This design was run with modified .lib files in place of the original ASAP7 PDK's. Gate delays, capacitances and power were changed (see the excerpt below), so these are not the results of the original ASAP7. The PDK's .lef, .gds and wire RC files are unchanged.

==> src/rtl/core_rvfi_retire_ctrl.sv <==
// rtl/core_rvfi_retire_ctrl.sv - RVFI retirement sequencer for a single-issue commit point
// Wait-state watchdog is built only when CORE_RVFI_RETIRE_TIMEOUT_EN is defined.
module core_rvfi_retire_ctrl #(
  parameter int XLEN    = 64,
  parameter int TIMEOUT = 255
) (
  input  logic            g_clk,
  input  logic            g_resetn,
  input  logic            i_valid,
  output logic            i_ready,
  input  logic            i_load,
  input  logic            i_store,
  input  logic            i_rd_wen,
  input  logic            i_trap,
  input  logic [31:0]     i_insn,
  input  logic [XLEN-1:0] i_pc,
  input  logic            mem_rsp_valid,
  input  logic            mem_rsp_error,
  input  logic            rd_valid,
  output logic            n_valid,
  output logic            n_trap,
  output logic [31:0]     n_insn,
  output logic [XLEN-1:0] n_pc_rdata,
  output logic [XLEN-1:0] n_order,
  output logic            timeout_err
);

  typedef enum logic [1:0] {
    IDLE     = 2'd0,
    WAIT_RSP = 2'd1,
    WAIT_WB  = 2'd2,
    RETIRE   = 2'd3
  } state_t;

  state_t state;
  state_t state_nxt;
  logic   load_f;
  logic   rd_f;
  logic   rd_seen;
  logic   accept;
  logic   trap_set;
  logic   tmo_fire;
  logic   in_wait;

  assign accept  = i_valid && i_ready;
  assign in_wait = (state == WAIT_RSP) || (state == WAIT_WB);

`ifdef CORE_RVFI_RETIRE_TIMEOUT_EN
  localparam logic [8:0] TMO_LIMIT = 9'(TIMEOUT);

  logic [7:0] tmo_cnt;
  logic [8:0] tmo_inc;
  logic       tmo_hit;

  // tmo_inc counts the current wait cycle, so the limit fires on wait cycle TIMEOUT
  assign tmo_inc  = {1'b0, tmo_cnt} + 9'd1;
  assign tmo_hit  = in_wait && (tmo_inc == TMO_LIMIT);
  assign tmo_fire = tmo_hit &&
                    (((state == WAIT_RSP) && !mem_rsp_valid) ||
                     ((state == WAIT_WB)  && !rd_valid));

  always_ff @(posedge g_clk or negedge g_resetn) begin
    if (!g_resetn) begin
      tmo_cnt     <= 8'd0;
      timeout_err <= 1'b0;
    end else begin
      if ((state_nxt == WAIT_RSP || state_nxt == WAIT_WB) && (state_nxt != state)) begin
        tmo_cnt <= 8'd0;
      end else if (in_wait) begin
        tmo_cnt <= tmo_cnt + 8'd1;
      end
      if (tmo_fire) begin
        timeout_err <= 1'b1;
      end
    end
  end
`else
  assign tmo_fire    = 1'b0;
  assign timeout_err = 1'b0;
`endif

  always_comb begin
    state_nxt = state;
    trap_set  = 1'b0;
    case (state)
      IDLE, RETIRE: begin
        if (accept) begin
          if (i_trap) begin
            state_nxt = RETIRE;
          end else if (i_load || i_store) begin
            state_nxt = WAIT_RSP;
          end else if (i_rd_wen && !rd_valid) begin
            state_nxt = WAIT_WB;
          end else begin
            state_nxt = RETIRE;
          end
        end else begin
          state_nxt = IDLE;
        end
      end
      WAIT_RSP: begin
        if (mem_rsp_valid) begin
          if (mem_rsp_error) begin
            state_nxt = RETIRE;
            trap_set  = 1'b1;
          end else if (load_f && rd_f && !rd_seen && !rd_valid) begin
            state_nxt = WAIT_WB;
          end else begin
            state_nxt = RETIRE;
          end
        end else if (tmo_fire) begin
          state_nxt = RETIRE;
          trap_set  = 1'b1;
        end
      end
      WAIT_WB: begin
        if (rd_valid) begin
          state_nxt = RETIRE;
        end else if (tmo_fire) begin
          state_nxt = RETIRE;
          trap_set  = 1'b1;
        end
      end
      default: state_nxt = IDLE;
    endcase
  end

  // i_ready and n_valid are registered copies of the next state's decode
  always_ff @(posedge g_clk or negedge g_resetn) begin
    if (!g_resetn) begin
      state      <= IDLE;
      i_ready    <= 1'b1;
      n_valid    <= 1'b0;
      n_trap     <= 1'b0;
      n_insn     <= 32'd0;
      n_pc_rdata <= '0;
      n_order    <= '0;
      load_f     <= 1'b0;
      rd_f       <= 1'b0;
      rd_seen    <= 1'b0;
    end else begin
      state   <= state_nxt;
      i_ready <= (state_nxt == IDLE) || (state_nxt == RETIRE);
      n_valid <= (state_nxt == RETIRE);
      if (n_valid) begin
        n_order <= n_order + XLEN'(1);
      end
      if (accept) begin
        n_insn     <= i_insn;
        n_pc_rdata <= i_pc;
        n_trap     <= i_trap;
        load_f     <= i_load;
        rd_f       <= i_rd_wen;
        rd_seen    <= rd_valid;
      end else begin
        if (trap_set) begin
          n_trap <= 1'b1;
        end
        if (in_wait && rd_valid) begin
          rd_seen <= 1'b1;
        end
      end
    end
  end

endmodule
==> config.mk <==
export PLATFORM = asap7
export DESIGN_NAME = core_rvfi_retire_ctrl
export DESIGN_NICKNAME = d
export VERILOG_FILES = /design/src/rtl/core_rvfi_retire_ctrl.sv
export SDC_FILE = /design/constraint.sdc
export NUM_CORES = 1
export LEC_CHECK = 0
export BUFFER_PORTS_ARGS = -buffer_cell BUFx2_ASAP7_75t_R
export CAP_MARGIN = 0
export CORE_ASPECT_RATIO = 2
export CORE_MARGIN = 1
export CORE_UTILIZATION = 42
export CORNER = TC
export CTS_BUF_LIST = BUFx4_ASAP7_75t_R
export DETAILED_ROUTE_END_ITERATION = 8
export GPL_TIMING_DRIVEN = 0
export PLACE_DENSITY = 0.8
export SETUP_SLACK_MARGIN = 15.0
export SLEW_MARGIN = 20
export SYNTH_ARGS = -nofsm -noshare
export SYNTH_HDL_FRONTEND = slang
export SYNTH_SLANG_ARGS = --single-unit
export TC_NLDM_LIB_FILES = /design/modified/asap7sc7p5t_AO_RVT_TT_nldm_211120.lib /design/modified/asap7sc7p5t_INVBUF_RVT_TT_nldm_220122.lib /design/modified/asap7sc7p5t_OA_RVT_TT_nldm_211120.lib /design/modified/asap7sc7p5t_SIMPLE_RVT_TT_nldm_211120.lib /design/modified/asap7sc7p5t_SEQ_RVT_TT_nldm_220123.lib
==> constraint.sdc <==
# times in ps, capacitances in fF
create_clock -name g_clk -period 232 [get_ports g_clk]
set_input_delay 11.6 -clock g_clk [delete_from_list [all_inputs] [get_ports g_clk]]
set_output_delay 11.6 -clock g_clk [all_outputs]
set_load 1 [all_outputs]
==> asap7_excerpts/config.mk <==
# From asap7/config.mk (excerpt)
# The design's config.mk overrides what is set with ?=.
export DONT_USE_CELLS          = *x1p*_ASAP7* *xp*_ASAP7*
export DONT_USE_CELLS          += SDF* ICG*
export IO_PLACER_H             ?= M4
export IO_PLACER_V             ?= M5
export MIN_ROUTING_LAYER       ?= M2
export MIN_CLK_ROUTING_LAYER   ?= M4
export MAX_ROUTING_LAYER       ?= M7
==> asap7_excerpts/tech.lef <==
# From asap7/lef/asap7_tech_1x_201209.lef (excerpt)
LAYER M1
  TYPE ROUTING ;
  DIRECTION VERTICAL ;
  PITCH 0.036 ;
  WIDTH 0.018 ;
END M1
LAYER M2
  TYPE ROUTING ;
  DIRECTION HORIZONTAL ;
  WIDTH 0.018 ;
  PITCH 0.045 0.036 ;
END M2
LAYER M3
  TYPE ROUTING ;
  DIRECTION VERTICAL ;
  PITCH 0.036 ;
  WIDTH 0.018 ;
END M3
LAYER M4
  TYPE ROUTING ;
  DIRECTION HORIZONTAL ;
  PITCH 0.048 ;
  WIDTH 0.024 ;
END M4
LAYER M5
  TYPE ROUTING ;
  DIRECTION VERTICAL ;
  PITCH 0.048 ;
  WIDTH 0.024 ;
END M5
LAYER M6
  TYPE ROUTING ;
  DIRECTION HORIZONTAL ;
  PITCH 0.064 ;
  WIDTH 0.032 ;
END M6
LAYER M7
  TYPE ROUTING ;
  DIRECTION VERTICAL ;
  PITCH 0.064 ;
  WIDTH 0.032 ;
  TYPE ROUTING ;
  DIRECTION VERTICAL ;
END M7
# From asap7/lef/asap7sc7p5t_28_R_1x_220121a.lef (excerpt)
SITE asap7sc7p5t
  CLASS CORE ;
  SIZE 0.054 BY 0.270 ;
END asap7sc7p5t
==> asap7_excerpts/setRC.tcl <==
# From asap7/setRC.tcl (excerpt)
# kohm/um and fF/um, for estimates until the routed wires are extracted.
set_layer_rc -layer M2 -resistance 4.62311E-02 -capacitance 1.84542E-01
set_layer_rc -layer M3 -resistance 3.63251E-02 -capacitance 1.53955E-01
set_layer_rc -layer M4 -resistance 2.03083E-02 -capacitance 1.89434E-01
set_layer_rc -layer M5 -resistance 1.93005E-02 -capacitance 1.71593E-01
set_layer_rc -layer M6 -resistance 1.18619E-02 -capacitance 1.76146E-01
set_layer_rc -layer M7 -resistance 1.25311E-02 -capacitance 1.47030E-01
set_wire_rc -signal -resistance 3.23151E-02 -capacitance 1.73323E-01
set_wire_rc -clock -resistance 5.13971E-02 -capacitance 1.44549E-01
==> asap7_excerpts/modified/cells.lib <==
/* Modified .lib (not the original ASAP7 values) */
/* Excerpt of the modified library that the flow read. It holds, for a selection of cell families,
   the type with the most instances after synthesis of the first run. Some cells of the worst setup
   path after layout of the first run are included. Delay tables are given for some arcs of that
   path, cut to the rows and columns near its slews and loads. Of an arc's conditions, only those
   that set its delay on the path are kept. The other tables are samples, cut to their first index
   points. Units and nominal conditions, the same in each file, are given once. Everything else is
   left out. */
/* /design/modified/asap7sc7p5t_AO_RVT_TT_nldm_211120.lib (modified) */
library (asap7sc7p5t_AO_RVT_TT_nldm_211120) {
  delay_model : table_lookup;
  capacitive_load_unit (1,ff);
  leakage_power_unit : "1pW";
  time_unit : "1ps";
  voltage_unit : "1V";
  input_threshold_pct_fall : 50;
  input_threshold_pct_rise : 50;
  nom_voltage : 0.7;
  output_threshold_pct_fall : 50;
  output_threshold_pct_rise : 50;
  slew_lower_threshold_pct_fall : 10;
  slew_lower_threshold_pct_rise : 10;
  slew_upper_threshold_pct_fall : 90;
  slew_upper_threshold_pct_rise : 90;
  lu_table_template (delay_template_7x7_x1) {
    variable_1 : input_net_transition;
    variable_2 : total_output_net_capacitance;
  }
  power_lut_template (power_template_7x7_x1) {
    variable_1 : input_transition_time;
    variable_2 : total_output_net_capacitance;
  }
  cell (AO21x1_ASAP7_75t_R) {
    area : 0.08748;
    leakage_power () {
      value : 203.839;
    }
    pin (Y) {
      direction : output;
      function : "(A1 * A2) + (B)";
      max_capacitance : 46.08;
      timing () {
        related_pin : "A1";
        timing_sense : positive_unate;
        timing_type : combinational;
        cell_rise (delay_template_7x7_x1) {
          index_1 ("5, 10");
          index_2 ("0.72, 1.44");
          values ( \
            "21.877, 26.171", \
            "23.3307, 27.6225" \
          );
        }
      }
      internal_power () {
        related_pin : "B";
        when : "(!A1 * !A2)";
        rise_power (power_template_7x7_x1) {
          index_1 ("5, 10, 20");
          index_2 ("0.72, 1.44");
          values ( \
            "0.16778, 0.174509", \
            "0.160874, 0.167223", \
            "0.154108, 0.159459" \
          );
        }
      }
    }
    pin (A1) {
      direction : input;
      capacitance : 0.600507;
      rise_capacitance : 0.600507;
      fall_capacitance : 0.591277;
    }
    pin (A2) {
      direction : input;
      capacitance : 0.615622;
      rise_capacitance : 0.615622;
      fall_capacitance : 0.615179;
    }
    pin (B) {
      direction : input;
      capacitance : 0.616396;
      rise_capacitance : 0.609671;
      fall_capacitance : 0.616396;
    }
  }
}
/* /design/modified/asap7sc7p5t_INVBUF_RVT_TT_nldm_220122.lib (modified) */
library (asap7sc7p5t_INVBUF_RVT_TT_nldm_211120) {
  lu_table_template (delay_template_7x7_x1) {
    variable_1 : input_net_transition;
    variable_2 : total_output_net_capacitance;
  }
  cell (BUFx2_ASAP7_75t_R) {
    area : 0.0729;
    leakage_power () {
      value : 174.625;
    }
    pin (Y) {
      direction : output;
      function : "A";
      max_capacitance : 92.16;
    }
    pin (A) {
      direction : input;
      capacitance : 0.657163;
      rise_capacitance : 0.657163;
      fall_capacitance : 0.657103;
    }
  }
  cell (BUFx6f_ASAP7_75t_R) {
    area : 0.1458;
    pin (Y) {
      direction : output;
      function : "A";
      max_capacitance : 184.32;
      timing () {
        related_pin : "A";
        timing_sense : positive_unate;
        timing_type : combinational;
        cell_fall (delay_template_7x7_x1) {
          index_1 ("5, 10, 20");
          index_2 ("5.76, 11.52");
          values ( \
            "21.5441, 26.0183", \
            "23.7241, 28.2073", \
            "27.9399, 32.4236" \
          );
        }
      }
    }
    pin (A) {
      direction : input;
      capacitance : 1.47953;
      rise_capacitance : 1.47808;
      fall_capacitance : 1.47953;
    }
  }
  cell (INVx1_ASAP7_75t_R) {
    area : 0.04374;
    leakage_power () {
      value : 65.4833;
    }
    pin (Y) {
      direction : output;
      function : "!A";
      max_capacitance : 46.08;
      timing () {
        related_pin : "A";
        timing_sense : negative_unate;
        timing_type : combinational;
        cell_rise (delay_template_7x7_x1) {
          index_1 ("5, 10, 20");
          index_2 ("0.72, 1.44");
          values ( \
            "6.42365, 9.15236", \
            "8.0904, 10.8028", \
            "10.7817, 14.1998" \
          );
        }
      }
    }
    pin (A) {
      direction : input;
      capacitance : 0.8617;
      rise_capacitance : 0.8617;
      fall_capacitance : 0.861309;
    }
  }
}
/* /design/modified/asap7sc7p5t_OA_RVT_TT_nldm_211120.lib (modified) */
library (asap7sc7p5t_OA_RVT_TT_nldm_211120) {
  lu_table_template (delay_template_7x7_x1) {
    variable_1 : input_net_transition;
    variable_2 : total_output_net_capacitance;
  }
  cell (OA21x2_ASAP7_75t_R) {
    area : 0.10206;
    leakage_power () {
      value : 389.43;
    }
    pin (Y) {
      direction : output;
      function : "(A1 * B) + (A2 * B)";
      max_capacitance : 92.16;
      timing () {
        related_pin : "A1";
        timing_sense : positive_unate;
        timing_type : combinational;
        cell_rise (delay_template_7x7_x1) {
          index_1 ("5, 10, 20");
          index_2 ("1.44, 2.88, 5.76");
          values ( \
            "19.3521, 22.7357, 28.6084", \
            "20.7475, 24.1287, 29.9942", \
            "23.7846, 27.1145, 32.9903" \
          );
        }
      }
    }
    pin (A1) {
      direction : input;
      capacitance : 0.687808;
      rise_capacitance : 0.67846;
      fall_capacitance : 0.687808;
    }
    pin (A2) {
      direction : input;
      capacitance : 0.725265;
      rise_capacitance : 0.724066;
      fall_capacitance : 0.725265;
    }
    pin (B) {
      direction : input;
      capacitance : 0.710091;
      rise_capacitance : 0.710091;
      fall_capacitance : 0.700738;
    }
  }
}
/* /design/modified/asap7sc7p5t_SIMPLE_RVT_TT_nldm_211120.lib (modified) */
library (asap7sc7p5t_SIMPLE_RVT_TT_nldm_211120) {
  lu_table_template (delay_template_7x7_x1) {
    variable_1 : input_net_transition;
    variable_2 : total_output_net_capacitance;
  }
  power_lut_template (power_template_7x7_x1) {
    variable_1 : input_transition_time;
    variable_2 : total_output_net_capacitance;
  }
  cell (AND3x1_ASAP7_75t_R) {
    area : 0.08748;
    leakage_power () {
      value : 185.398;
    }
    pin (Y) {
      direction : output;
      function : "(A * B * C)";
      max_capacitance : 46.08;
      timing () {
        related_pin : "A";
        timing_sense : positive_unate;
        timing_type : combinational;
        cell_rise (delay_template_7x7_x1) {
          index_1 ("5, 10");
          index_2 ("0.72, 1.44");
          values ( \
            "16.4274, 19.2642", \
            "17.3993, 20.2715" \
          );
        }
      }
      internal_power () {
        related_pin : "C";
        rise_power (power_template_7x7_x1) {
          index_1 ("5, 10, 20");
          index_2 ("0.72, 1.44, 2.88");
          values ( \
            "0.117303, 0.12242, 0.127919", \
            "0.113445, 0.118328, 0.12386", \
            "0.107759, 0.112188, 0.114937" \
          );
        }
      }
    }
    pin (A) {
      direction : input;
      capacitance : 0.748989;
      rise_capacitance : 0.74816;
      fall_capacitance : 0.748989;
    }
    pin (B) {
      direction : input;
      capacitance : 0.702329;
      rise_capacitance : 0.702329;
      fall_capacitance : 0.687198;
    }
    pin (C) {
      direction : input;
      capacitance : 0.701408;
      rise_capacitance : 0.701408;
      fall_capacitance : 0.684882;
    }
  }
  cell (MAJx2_ASAP7_75t_R) {
    area : 0.13122;
    leakage_power () {
      value : 410.98;
    }
    pin (Y) {
      direction : output;
      function : "(A * B) + (A * C) + (B * C)";
      max_capacitance : 92.16;
      timing () {
        related_pin : "A";
        timing_sense : positive_unate;
        timing_type : combinational;
        cell_rise (delay_template_7x7_x1) {
          index_1 ("5, 10, 20");
          index_2 ("1.44, 2.88");
          values ( \
            "15.2645, 17.9732", \
            "16.3036, 19.0069", \
            "18.5821, 21.2748" \
          );
        }
      }
    }
    pin (A) {
      direction : input;
      capacitance : 0.741046;
      rise_capacitance : 0.740595;
      fall_capacitance : 0.741046;
    }
    pin (B) {
      direction : input;
      capacitance : 1.39836;
      rise_capacitance : 1.38727;
      fall_capacitance : 1.39836;
    }
    pin (C) {
      direction : input;
      capacitance : 1.18917;
      rise_capacitance : 1.18917;
      fall_capacitance : 1.18814;
    }
  }
  cell (NAND2x1_ASAP7_75t_R) {
    area : 0.08748;
    leakage_power () {
      value : 165.136;
    }
    pin (Y) {
      direction : output;
      function : "(!A) + (!B)";
      max_capacitance : 46.08;
      timing () {
        related_pin : "A";
        timing_sense : negative_unate;
        timing_type : combinational;
        cell_rise (delay_template_7x7_x1) {
          index_1 ("5, 10, 20");
          index_2 ("0.72, 1.44, 2.88");
          values ( \
            "11.5186, 14.8088, 21.2263", \
            "13.4227, 16.8209, 23.217", \
            "17.4833, 20.8175, 27.2928" \
          );
        }
      }
    }
    pin (A) {
      direction : input;
      capacitance : 1.109;
      rise_capacitance : 1.109;
      fall_capacitance : 1.06845;
    }
    pin (B) {
      direction : input;
      capacitance : 1.10917;
      rise_capacitance : 1.1075;
      fall_capacitance : 1.10917;
    }
  }
  cell (NOR2x1_ASAP7_75t_R) {
    area : 0.08748;
    leakage_power () {
      value : 152.637;
    }
    pin (Y) {
      direction : output;
      function : "(!A * !B)";
      max_capacitance : 46.08;
      timing () {
        related_pin : "A";
        timing_sense : negative_unate;
        timing_type : combinational;
        cell_rise (delay_template_7x7_x1) {
          index_1 ("5, 10");
          index_2 ("0.72, 1.44");
          values ( \
            "10.7305, 13.9744", \
            "12.469, 15.7384" \
          );
        }
      }
    }
    pin (A) {
      direction : input;
      capacitance : 0.961306;
      rise_capacitance : 0.925193;
      fall_capacitance : 0.961306;
    }
    pin (B) {
      direction : input;
      capacitance : 0.976493;
      rise_capacitance : 0.976493;
      fall_capacitance : 0.974122;
    }
  }
  cell (OR3x1_ASAP7_75t_R) {
    area : 0.08748;
    leakage_power () {
      value : 268.699;
    }
    pin (Y) {
      direction : output;
      function : "(A) + (B) + (C)";
      max_capacitance : 46.08;
      timing () {
        related_pin : "A";
        timing_sense : positive_unate;
        timing_type : combinational;
        cell_fall (delay_template_7x7_x1) {
          index_1 ("10, 20, 40");
          index_2 ("0.72, 1.44, 2.88");
          values ( \
            "19.2856, 21.8745, 26.1377", \
            "21.3522, 23.9349, 28.1928", \
            "25.2922, 27.9333, 32.2372" \
          );
        }
      }
      timing () {
        related_pin : "B";
        timing_sense : positive_unate;
        timing_type : combinational;
        cell_fall (delay_template_7x7_x1) {
          index_1 ("5, 10, 20, 40");
          index_2 ("1.44, 2.88, 5.76");
          values ( \
            "22.341, 26.6018, 34.0142", \
            "23.1525, 27.4277, 34.8386", \
            "24.8783, 29.1511, 36.5631", \
            "28.1356, 32.4434, 39.8796" \
          );
        }
      }
    }
    pin (A) {
      direction : input;
      capacitance : 0.591509;
      rise_capacitance : 0.591509;
      fall_capacitance : 0.589412;
    }
    pin (B) {
      direction : input;
      capacitance : 0.553062;
      rise_capacitance : 0.541743;
      fall_capacitance : 0.553062;
    }
    pin (C) {
      direction : input;
      capacitance : 0.553348;
      rise_capacitance : 0.540973;
      fall_capacitance : 0.553348;
    }
  }
  cell (OR5x2_ASAP7_75t_R) {
    area : 0.13122;
    pin (Y) {
      direction : output;
      function : "(A) + (B) + (C) + (D) + (E)";
      max_capacitance : 92.16;
      timing () {
        related_pin : "B";
        timing_sense : positive_unate;
        timing_type : combinational;
        cell_fall (delay_template_7x7_x1) {
          index_1 ("20, 40");
          index_2 ("2.88, 5.76");
          values ( \
            "42.4528, 48.3114", \
            "45.5939, 51.4578" \
          );
        }
      }
    }
    pin (A) {
      direction : input;
      capacitance : 0.517105;
      rise_capacitance : 0.517105;
      fall_capacitance : 0.514961;
    }
    pin (B) {
      direction : input;
      capacitance : 0.469478;
      rise_capacitance : 0.457891;
      fall_capacitance : 0.469478;
    }
    pin (C) {
      direction : input;
      capacitance : 0.467634;
      rise_capacitance : 0.455843;
      fall_capacitance : 0.467634;
    }
    pin (D) {
      direction : input;
      capacitance : 0.469152;
      rise_capacitance : 0.456559;
      fall_capacitance : 0.469152;
    }
    pin (E) {
      direction : input;
      capacitance : 0.506193;
      rise_capacitance : 0.492703;
      fall_capacitance : 0.506193;
    }
  }
  cell (TIEHIx1_ASAP7_75t_R) {
    area : 0.04374;
    leakage_power () {
      value : 1.64845;
    }
    pin (H) {
      direction : output;
      function : "1";
    }
  }
  cell (XNOR2x2_ASAP7_75t_R) {
    area : 0.16038;
    leakage_power () {
      value : 567.689;
    }
    pin (Y) {
      direction : output;
      function : "(A * B) + (!A * !B)";
      max_capacitance : 92.16;
      timing () {
        related_pin : "B";
        timing_sense : negative_unate;
        timing_type : combinational;
        when : "!A";
        cell_rise (delay_template_7x7_x1) {
          index_1 ("10, 20");
          index_2 ("1.44, 2.88");
          values ( \
            "29.7374, 33.0178", \
            "32.7222, 36.0274" \
          );
        }
      }
    }
    pin (A) {
      direction : input;
      capacitance : 1.33254;
      rise_capacitance : 1.3267;
      fall_capacitance : 1.33254;
    }
    pin (B) {
      direction : input;
      capacitance : 1.28828;
      rise_capacitance : 1.28828;
      fall_capacitance : 1.145;
    }
  }
}
/* /design/modified/asap7sc7p5t_SEQ_RVT_TT_nldm_220123.lib (modified) */
library (asap7sc7p5t_SEQ_RVT_TT_nldm_220123) {
  lu_table_template (delay_template_7x7) {
    variable_1 : input_net_transition;
    variable_2 : total_output_net_capacitance;
  }
  power_lut_template (passive_power_template_7x1) {
    variable_1 : input_transition_time;
  }
  cell (DFFASRHQNx1_ASAP7_75t_R) {
    area : 0.37908;
    leakage_power () {
      value : 444.375;
    }
    pin (QN) {
      direction : output;
      function : "IQN";
      max_capacitance : 46.08;
      timing () {
        related_pin : "CLK";
        timing_sense : non_unate;
        timing_type : rising_edge;
        cell_fall (delay_template_7x7) {
          index_1 ("20, 40");
          index_2 ("2.88, 5.76, 11.52");
          values ( \
            "57.1219, 67.7328, 84.8136", \
            "61.5994, 72.2134, 89.3063" \
          );
        }
      }
    }
    pin (CLK) {
      direction : input;
      capacitance : 0.50456;
      rise_capacitance : 0.50456;
      fall_capacitance : 0.502595;
      internal_power () {
        when : "(!D * !RESETN * !SETN * !QN)";
        rise_power (passive_power_template_7x1) {
          index_1 ("5, 10, 20");
          values ( \
            "0.264344, 0.261467, 0.256636" \
          );
        }
      }
    }
    pin (D) {
      direction : input;
      capacitance : 0.61223;
      rise_capacitance : 0.61223;
      fall_capacitance : 0.609043;
    }
    pin (RESETN) {
      direction : input;
      capacitance : 0.806371;
      rise_capacitance : 0.806371;
      fall_capacitance : 0.803683;
    }
    pin (SETN) {
      direction : input;
      capacitance : 1.1766;
      rise_capacitance : 1.17419;
      fall_capacitance : 1.1766;
    }
    ff (IQN,IQNN) {
      clear : "!SETN";
      clocked_on : "CLK";
      next_state : "!D";
      preset : "!RESETN";
    }
  }
}
# results with the modified .lib
## The excerpt's cells in the synthesized netlist of the first run

Instances and area:

| cell type | count | total area (um2) |
|---|---|---|
| INVx1 | 170 | 7.436 |
| DFFASRHQNx1 | 168 | 63.685 |
| AO21x1 | 103 | 9.010 |
| AND3x1 | 98 | 8.573 |
| OR3x1 | 39 | 3.412 |
| XNOR2x2 | 36 | 5.774 |
| BUFx2 | 31 | 2.260 |
| NOR2x1 | 20 | 1.750 |
| OA21x2 | 12 | 1.225 |
| BUFx6f | 2 | 0.292 |
| NAND2x1 | 2 | 0.175 |
| MAJx2 | 1 | 0.131 |
| TIEHIx1 | 1 | 0.044 |
| other types (18) | 102 | 11.052 |
| total | 785 | 114.818 |

## Worst setup path after layout of the first run, arc by arc

With extracted wires. A load is pins plus wire; the timer also models wire resistance, so a delay can differ from the table's value at that load.

- Path kind: reg-to-reg
- Clock arrival at the launching flip-flop: 102.0 ps

Arcs:

| cell type | arc | edge in and out | wire delay to the input (ps) | input slew (ps) | load (fF) | cell delay (ps) |
|---|---|---|---|---|---|---|
| DFFASRHQNx1 | CLK to QN | rise to fall | 0.0 | 34.6 | 3.80 | 63.6 |
| OR3x1 | B to Y | fall to fall | 0.3 | 36.1 | 3.27 | 32.5 |
| OR5x2 | B to Y | fall to fall | 0.6 | 21.9 | 5.06 | 46.5 |
| OR3x1 | A to Y | fall to fall | 1.5 | 26.3 | 1.54 | 25.4 |
| BUFx6f | A to Y | fall to fall | 0.1 | 12.9 | 7.52 | 26.0 |
| OR3x1 | B to Y | fall to fall | 0.4 | 16.5 | 2.24 | 26.6 |
| XNOR2x2 | B to Y | fall to rise | 0.2 | 16.3 | 0.69 | 29.9 |

- Arrival time: 355.7 ps
- Data required time: 317.9 ps
- Slack: -37.8 ps

# results with the modified .lib
==> results.ini, run 1 <==
[run_status]
status=finished with violations
violations=setup timing

[synth]
ys_ff_latch=168
synthDistinctLibCells=31
syn_inst=785
synth_ff_type=DFFASRHQNx1
synthArstFlopShare=1.000
syn-cell-area_um2=114.8
syn_area_per_cell_um2=0.1463
ys_seq_area_frac=0.5547
ys.warnings.count=1

[cells_and_area]
final_common_cell=BUFx2
fillers=981
layout_common_cells=BUFx2 (484), BUFx3 (220), DFFASRHQNx1 (168), TIEHIx1 (168), INVx1 (141)
area.sequential_um2=63.69
drive_gt1_frac=0.5408
n_antenna_cell=0
area_delta_synth_final_pct=69.64
design_area_um2=194.8
final_nets=1807
final_cell_count_no_fill=1886
multi_input_area_um2=41.74

[sta]
final_hold_viol_count=0
worst_slew_pin_slew_ps=138.9
setup_viol=134
setup_slack_ps=-37.81
fin_setup_tns_ps=-1785
max_freq_mhz=3706
clock_skew_ps=7.725
rsz0062_at_grt=true
whs_ps=4.000
finalCriticalPeriod_ps=269.8
slew_headroom=0.5659
maxSlewViolCount=0
post-route-period-util=1.163

[routing]
drt_first_pass_iters=4
wire_per_inst_um=2.251
drc=0
antenna_left=0
drt_iter0_drc=284
drt-total-wl_um=4245
via_per_inst=6.398
vias=12067

[place]
placed_cells=1393
gp_congestion=0.5826
io_buffers=267
dp_hpwl_um=2263
placed_cell_area_um2=148.3

[critical_path]
critPathCapture=n_order[49]
crit_path_end_kind=flip-flop
path_max_fanout=8
reg2reg_to=n_order[49]
crit_arrival_ps=356
startpoint=n_order[13]
reg2reg_depth=6
rrSetupSlack_ps=-38
r2r-start=n_order[13]
required_ps=318
cp-start-kind=flip-flop
crit_type=flip-flop to flip-flop

[die]
fp-row-count=86
initial_core_util=0.4239
ioPinCount=270
die_w_um=13.69
dieArea_um2=347.5
design.core.area_um2=270.8
dieHeight_um=25.38

[grt]
grt_max_degree=64
grt.total_usage=0.1328
grt_pass1_wl_um=5821
gr-total-overflow=0
grt_pass1_vias=11087

[pwr]
ir_worst_vdd_mv=7.972
p_leak_uw=0.2603
p_per_area_nw_per_um2=22430

[clock_network]
cts_tree=built
cts.sinks=168
clk_latency_ps=102
cts_buffers=17
cts-root-buf=BUFx4
htreeDepth=4
clk_pin_slew_worst_paths_ps=35
clockBufferDepth=2

[flow_run]
max_cap_violations=0

[hold_path]
hold_class=input pin to asynchronous set/reset pin

worst max-delay path: stages, from the launching register on:
cell and delay (ps):
DFFASRHQNx1 64, OR3x1 33, OR5x2 47, OR3x1 25, BUFx6f 26, OR3x1 27, XNOR2x2 30
what timing repair did:
item	in CTS	in global routing
gates resized for setup	170	114
setup buffers	74	57
setup endpoints to repair	206	276
endpoints found under the hold margin	220	14
gates cloned	9	6
hold buffers	302	14
pin swaps	87	87
power by group:
part / leakage [uW] / switching [uW] / total [uW] / internal [uW]
Sequential: 0.0414 / 150 / 1230 / 1080
Clock: 0.00395 / 340 / 608 / 268
Combinational: 0.215 / 912 / 2530 / 1620
Total: 0.260 / 1400 / 4370 / 2970
stage by stage:
| stage | utilization | worst slack [ps] | total power (uW) |
|---|---|---|---|
| after floorplan | - | -22.21 | 2230 |
| after global placement | 0.5438 | -294.2 | 2843 |
| after detailed placement | 0.5474 | -42.69 | 2865 |
| after CTS | 0.6851 | -38.26 | 3998 |
| after global routing | 0.7192 | -41.21 | 4447 |
| final | 0.7192 | -37.81 | 4369 |
metal layers:
metal | GRT usage | vias to the layer above | wire length [um]
M4 | 0.05493 | 272 | 617
M3 | 0.3029 | 1357 | 2273
M7 | 0.001776 | - | 0
M1 | - | 4193 | -
M6 | 0.0003614 | 0 | 0
M5 | 0.05363 | 0 | 290
M2 | 0.2329 | 6245 | 1065
flip-flops by register name (all words and copies together) (netlist names):
| name | count |
|---|---|
| n_insn | 32 |
| rd_seen | 1 |
| n_pc_rdata | 64 |
| n_valid | 1 |
| n_order | 64 |
| n_trap | 1 |
| i_ready | 1 |
| rd_f | 1 |
| load_f | 1 |
| state | 2 |
cells by family (layout without fill, tap and decap cells):
family,after synthesis,after routing,share of synthesized area
compound gates,131,131,0.1060
xor+xnor,41,41,0.05778
fa+ha+maj,1,1,0.001143
buf+inv,209,970,0.09156
flops,168,168,0.5547
other cells,2,169,0.0007619
simple gates,233,234,0.1881
cell usage after synthesis (2+ instances only):
master       count  area [um2]
XNOR2x2         36       5.774
OR4x1           30       3.062
NOR3x1           4      0.6415
BUFx3            6      0.5249
INVx1          170       7.436
OAI21x1          3      0.3499
BUFx2           31       2.260
OA21x2          12       1.225
OR2x2           14       1.225
NAND2x1          2      0.1750
AND2x2          10      0.8748
BUFx6f           2      0.2916
AND3x1          98       8.573
OR3x1           39       3.412
AO21x1         103       9.010
OR5x1           14       1.633
DFFASRHQNx1    168       63.69
NOR2x1          20       1.750
AOI21x1          8      0.9331
XNOR2x1          4      0.6998
how the worst min path moves through the flow:
stage,start,end,slack (ps),cells past startpoint
3_3_place_gp,i_insn[16],n_insn[16],43,2
5_1_grt,i_rd_wen,rd_f,0.8,5
3_5_place_dp,g_resetn,n_order[53],39,1
6_report,g_resetn,n_pc_rdata[41],4,5
2_1_floorplan,g_resetn,i_ready,-9,0
4_1_cts,i_pc[35],n_pc_rdata[35],-13,5
layout make-up:
type                            instances  share of cell area
Buffer                                 38             0.02747
Clock buffer                           19            0.009956
Clock inverter                         13            0.004342
Inverter                              170             0.04087
Multi-Input combinational cell        407              0.2143
Sequential cell                       168              0.3270
Tap cell                              172             0.02575
Tie cell                              169             0.03795
Timing Repair Buffer                  730              0.3124
Note: power is estimated with default switching activity, not from simulation.
==> inputs of run 2 (changes only) <==
--- a/config.mk
+++ b/config.mk
@@ -11,11 +11,11 @@
 export CORE_MARGIN = 1
 export CORE_UTILIZATION = 42
 export CORNER = TC
-export CTS_BUF_LIST = BUFx4_ASAP7_75t_R
+export CTS_BUF_LIST = BUFx4_ASAP7_75t_R BUFx8_ASAP7_75t_R
 export DETAILED_ROUTE_END_ITERATION = 8
 export GPL_TIMING_DRIVEN = 0
 export PLACE_DENSITY = 0.8
-export SETUP_SLACK_MARGIN = 15.0
+export SETUP_SLACK_MARGIN = 2.0
 export SLEW_MARGIN = 20
 export SYNTH_ARGS = -nofsm -noshare
 export SYNTH_HDL_FRONTEND = slang
==> constraint.sdc (replaced) <==
# times in ps, capacitances in fF
create_clock -name g_clk -period 232 [get_ports g_clk]
set_input_delay 46.4 -clock g_clk [delete_from_list [all_inputs] [get_ports g_clk]]
set_output_delay 46.4 -clock g_clk [all_outputs]
set_load 1 [all_outputs]
# results with the modified .lib
==> run 2 against run 1 <==
Effect of this change:
- the flow still finishes with violations (setup timing)
- largest cell class is now sequential cells
- power decreased by 2.6%
- critical path type is now flip-flop to primary output
- hold slack improved by 3.6 ps
- register-to-register slack about the same
- via count down 14%
- clock power up 40%
==> results.ini, run 2 (synthesis gave the netlist of run 1 again) <==
[run_status]
status=finished with violations  ; unchanged
violations=setup timing  ; unchanged

[routing]
drt-total-wl_um=3370  ; was 4245 um
dr_wl_m4_um=427  ; was 617 um
antenna_left=0  ; unchanged
drt_iter0_drc=196  ; was 284
vias=10387  ; was 12067
wirelength_m2_um=920  ; was 1065 um
wire_per_inst_um=2.020  ; was 2.251 um
via_per_inst=6.227  ; was 6.398
drc=0  ; unchanged
drt_first_pass_iters=4  ; unchanged
wl_m3_um=1869  ; was 2273 um

[critical_path]
crit_type=flip-flop to primary output  ; was flip-flop to flip-flop
reg2reg_depth=7  ; was 6
crit_arrival_ps=226  ; was 356 ps
rrSetupSlack_ps=-37  ; was -38 ps
r2r-start=n_valid  ; was n_order[13]
path_max_fanout=5  ; was 8
reg2reg_to=n_order[61]  ; was n_order[49]
crit_path_end_kind=primary output  ; was flip-flop
cp-start-kind=flip-flop  ; unchanged
required_ps=186  ; was 318 ps

[die]
initial_core_util=0.4239  ; unchanged
die_w_um=13.69  ; unchanged
fp-row-count=86  ; unchanged
dieArea_um2=347.5  ; unchanged
ioPinCount=270  ; unchanged
design.core.area_um2=270.8  ; unchanged
dieHeight_um=25.38  ; unchanged

[clock_network]
clockBufferDepth=2  ; unchanged
cts.sinks=168  ; unchanged
cts_buffers=17  ; unchanged
cts-root-buf=BUFx8  ; was BUFx4
cts_tree=built  ; unchanged
clk_pin_slew_worst_paths_ps=24  ; was 35 ps
clk_latency_ps=86  ; was 102 ps
htreeDepth=4  ; unchanged

[place]
placed_cell_area_um2=148.2  ; was 148.3 um2
gp_congestion=0.5878  ; was 0.5826
pre_cts_ws_ps=-41.78  ; was -42.69 ps
dp_hpwl_um=2262  ; was 2263 um
io_buffers=267  ; unchanged
placed_cells=1393  ; unchanged

[grt]
gr-total-overflow=0  ; unchanged
grt_pass1_vias=9870  ; was 11087
grt_pass1_wl_um=5061  ; was 5821 um
grt.total_usage=0.1152  ; was 0.1328
grt_max_degree=61  ; was 64

[pwr]
p_leak_uw=0.2419  ; was 0.2603 uW
ir_worst_vdd_mv=9.765  ; was 7.972 mV
p_per_area_nw_per_um2=23730  ; was 22430 nW/um2

[cells_and_area]
n_antenna_cell=0  ; unchanged
layout_common_cells=BUFx2 (297), BUFx3 (207), DFFASRHQNx1 (168), TIEHIx1 (168), INVx1 (149)  ; was BUFx2 (484), BUFx3 (220), DFFASRHQNx1 (168), TIEHIx1 (168), INVx1 (141)
drive_gt1_frac=0.4693  ; was 0.5408
area_delta_synth_final_pct=56.25  ; was 69.64%
design_area_um2=179.4  ; was 194.8 um2
final_nets=1589  ; was 1807
final_common_cell=BUFx2  ; unchanged
final_cell_count_no_fill=1668  ; was 1886
biggestRegsByFlops=n_order (64), n_pc_rdata (64), n_insn (32)  ; unchanged

[flow_run]
max_cap_violations=0  ; unchanged

[sta]
whs_ps=7.613  ; was 4.000 ps
rsz0062_at_grt=true  ; unchanged
clock_skew_ps=7.525  ; was 7.725 ps
max_freq_mhz=3675  ; was 3706 MHz
setup_slack_ps=-40.11  ; was -37.81 ps
worst_slew_pin_slew_ps=127.5  ; was 138.9 ps
finalCriticalPeriod_ps=272.1  ; was 269.8 ps
post-route-period-util=1.173  ; was 1.163
slew_headroom=0.6016  ; was 0.5659
setup_viol=178  ; was 134
maxSlewViolCount=0  ; unchanged
final_hold_viol_count=0  ; unchanged

[hold_path]
holdPathEnd=n_pc_rdata[57]
hold_class=input pin to flip-flop  ; was input pin to asynchronous set/reset pin
hold_depth=3
min_from=i_pc[57]

-- run 2: changes by cell type in the layout (fill, tap and decap cells not counted), moves of 5 or more --
cell    change
BUFx4      -19
INVx2      -12
BUFx8      +17
BUFx2     -187
BUFx6f     -13
INVx5       +5
INVx1       +8
BUFx3      -13
-- run 2: area by class of cell --
class	count	area [um2]
clock inverters	15	1.764
clock buffers	17	2.974
well taps	172	5.016
tie cells	169	7.392
fillers	1095	91.43
multi-input cells	406	41.60
flip-flops and latches	168	63.69
plain buffers	34	4.841
inverters	170	7.800
repair buffers	517	44.34
-- run 2: per-layer routing --
metal | GRT usage | vias up
M7 | 0 | -
M5 | 0.03941 | 2
M1 | - | 3757
M6 | 0 | 2
M3 | 0.2696 | 910
M2 | 0.1984 | 5557
M4 | 0.05078 | 159
-- run 2: how the worst max path moves through the flow --
stage	endpoint	startpoint	slack (ps)
2_1_floorplan	n_order[49]	n_order[8]	-22
3_3_place_gp	i_ready	g_resetn	-334
3_5_place_dp	n_order[57]	n_order[8]	-42
4_1_cts	n_valid	n_valid	-41
5_1_grt	n_valid	n_valid	-49
6_report	n_valid	n_valid	-40
-- run 2: critical path: stages, from the launching register on --
cell and delay [ps]:
DFFASRHQNx1 55, BUFx6f 32, BUFx12f 25, INVx4 8
BUFx6f 17
-- run 2: power by group --
| part | total, uW | internal [uW] | switching, uW |
|---|---|---|---|
| clock network | 850 | 457 | 393 |
| logic | 2200 | 1400 | 803 |
| registers | 1200 | 1080 | 124 |
| total | 4260 | 2940 | 1320 |
-- run 2: stage by stage --
stage | util | total power (uW) | setup TNS [ps]
6_report | 0.6624 | 4257 | -3090
5_1_grt | 0.6624 | 4363 | -4421
3_5_place_dp | 0.5471 | 2853 | -2207
4_1_cts | 0.6423 | 4136 | -3048
2_1_floorplan | - | 2220 | -245.8
3_3_place_gp | 0.5435 | 2835 | -35684
-- run 2: timing repair --
| item | in CTS | in global routing |
|---|---|---|
| cloned | 10 | 0 |
| hold endpoints to repair | 151 | 4 |
| gates resized for setup | 166 | 56 |
| endpoints found under the setup margin | 198 | 232 |
| hold buffers | 101 | 1 |
| setup buffers | 90 | 46 |
| pin swaps | 117 | 46 |
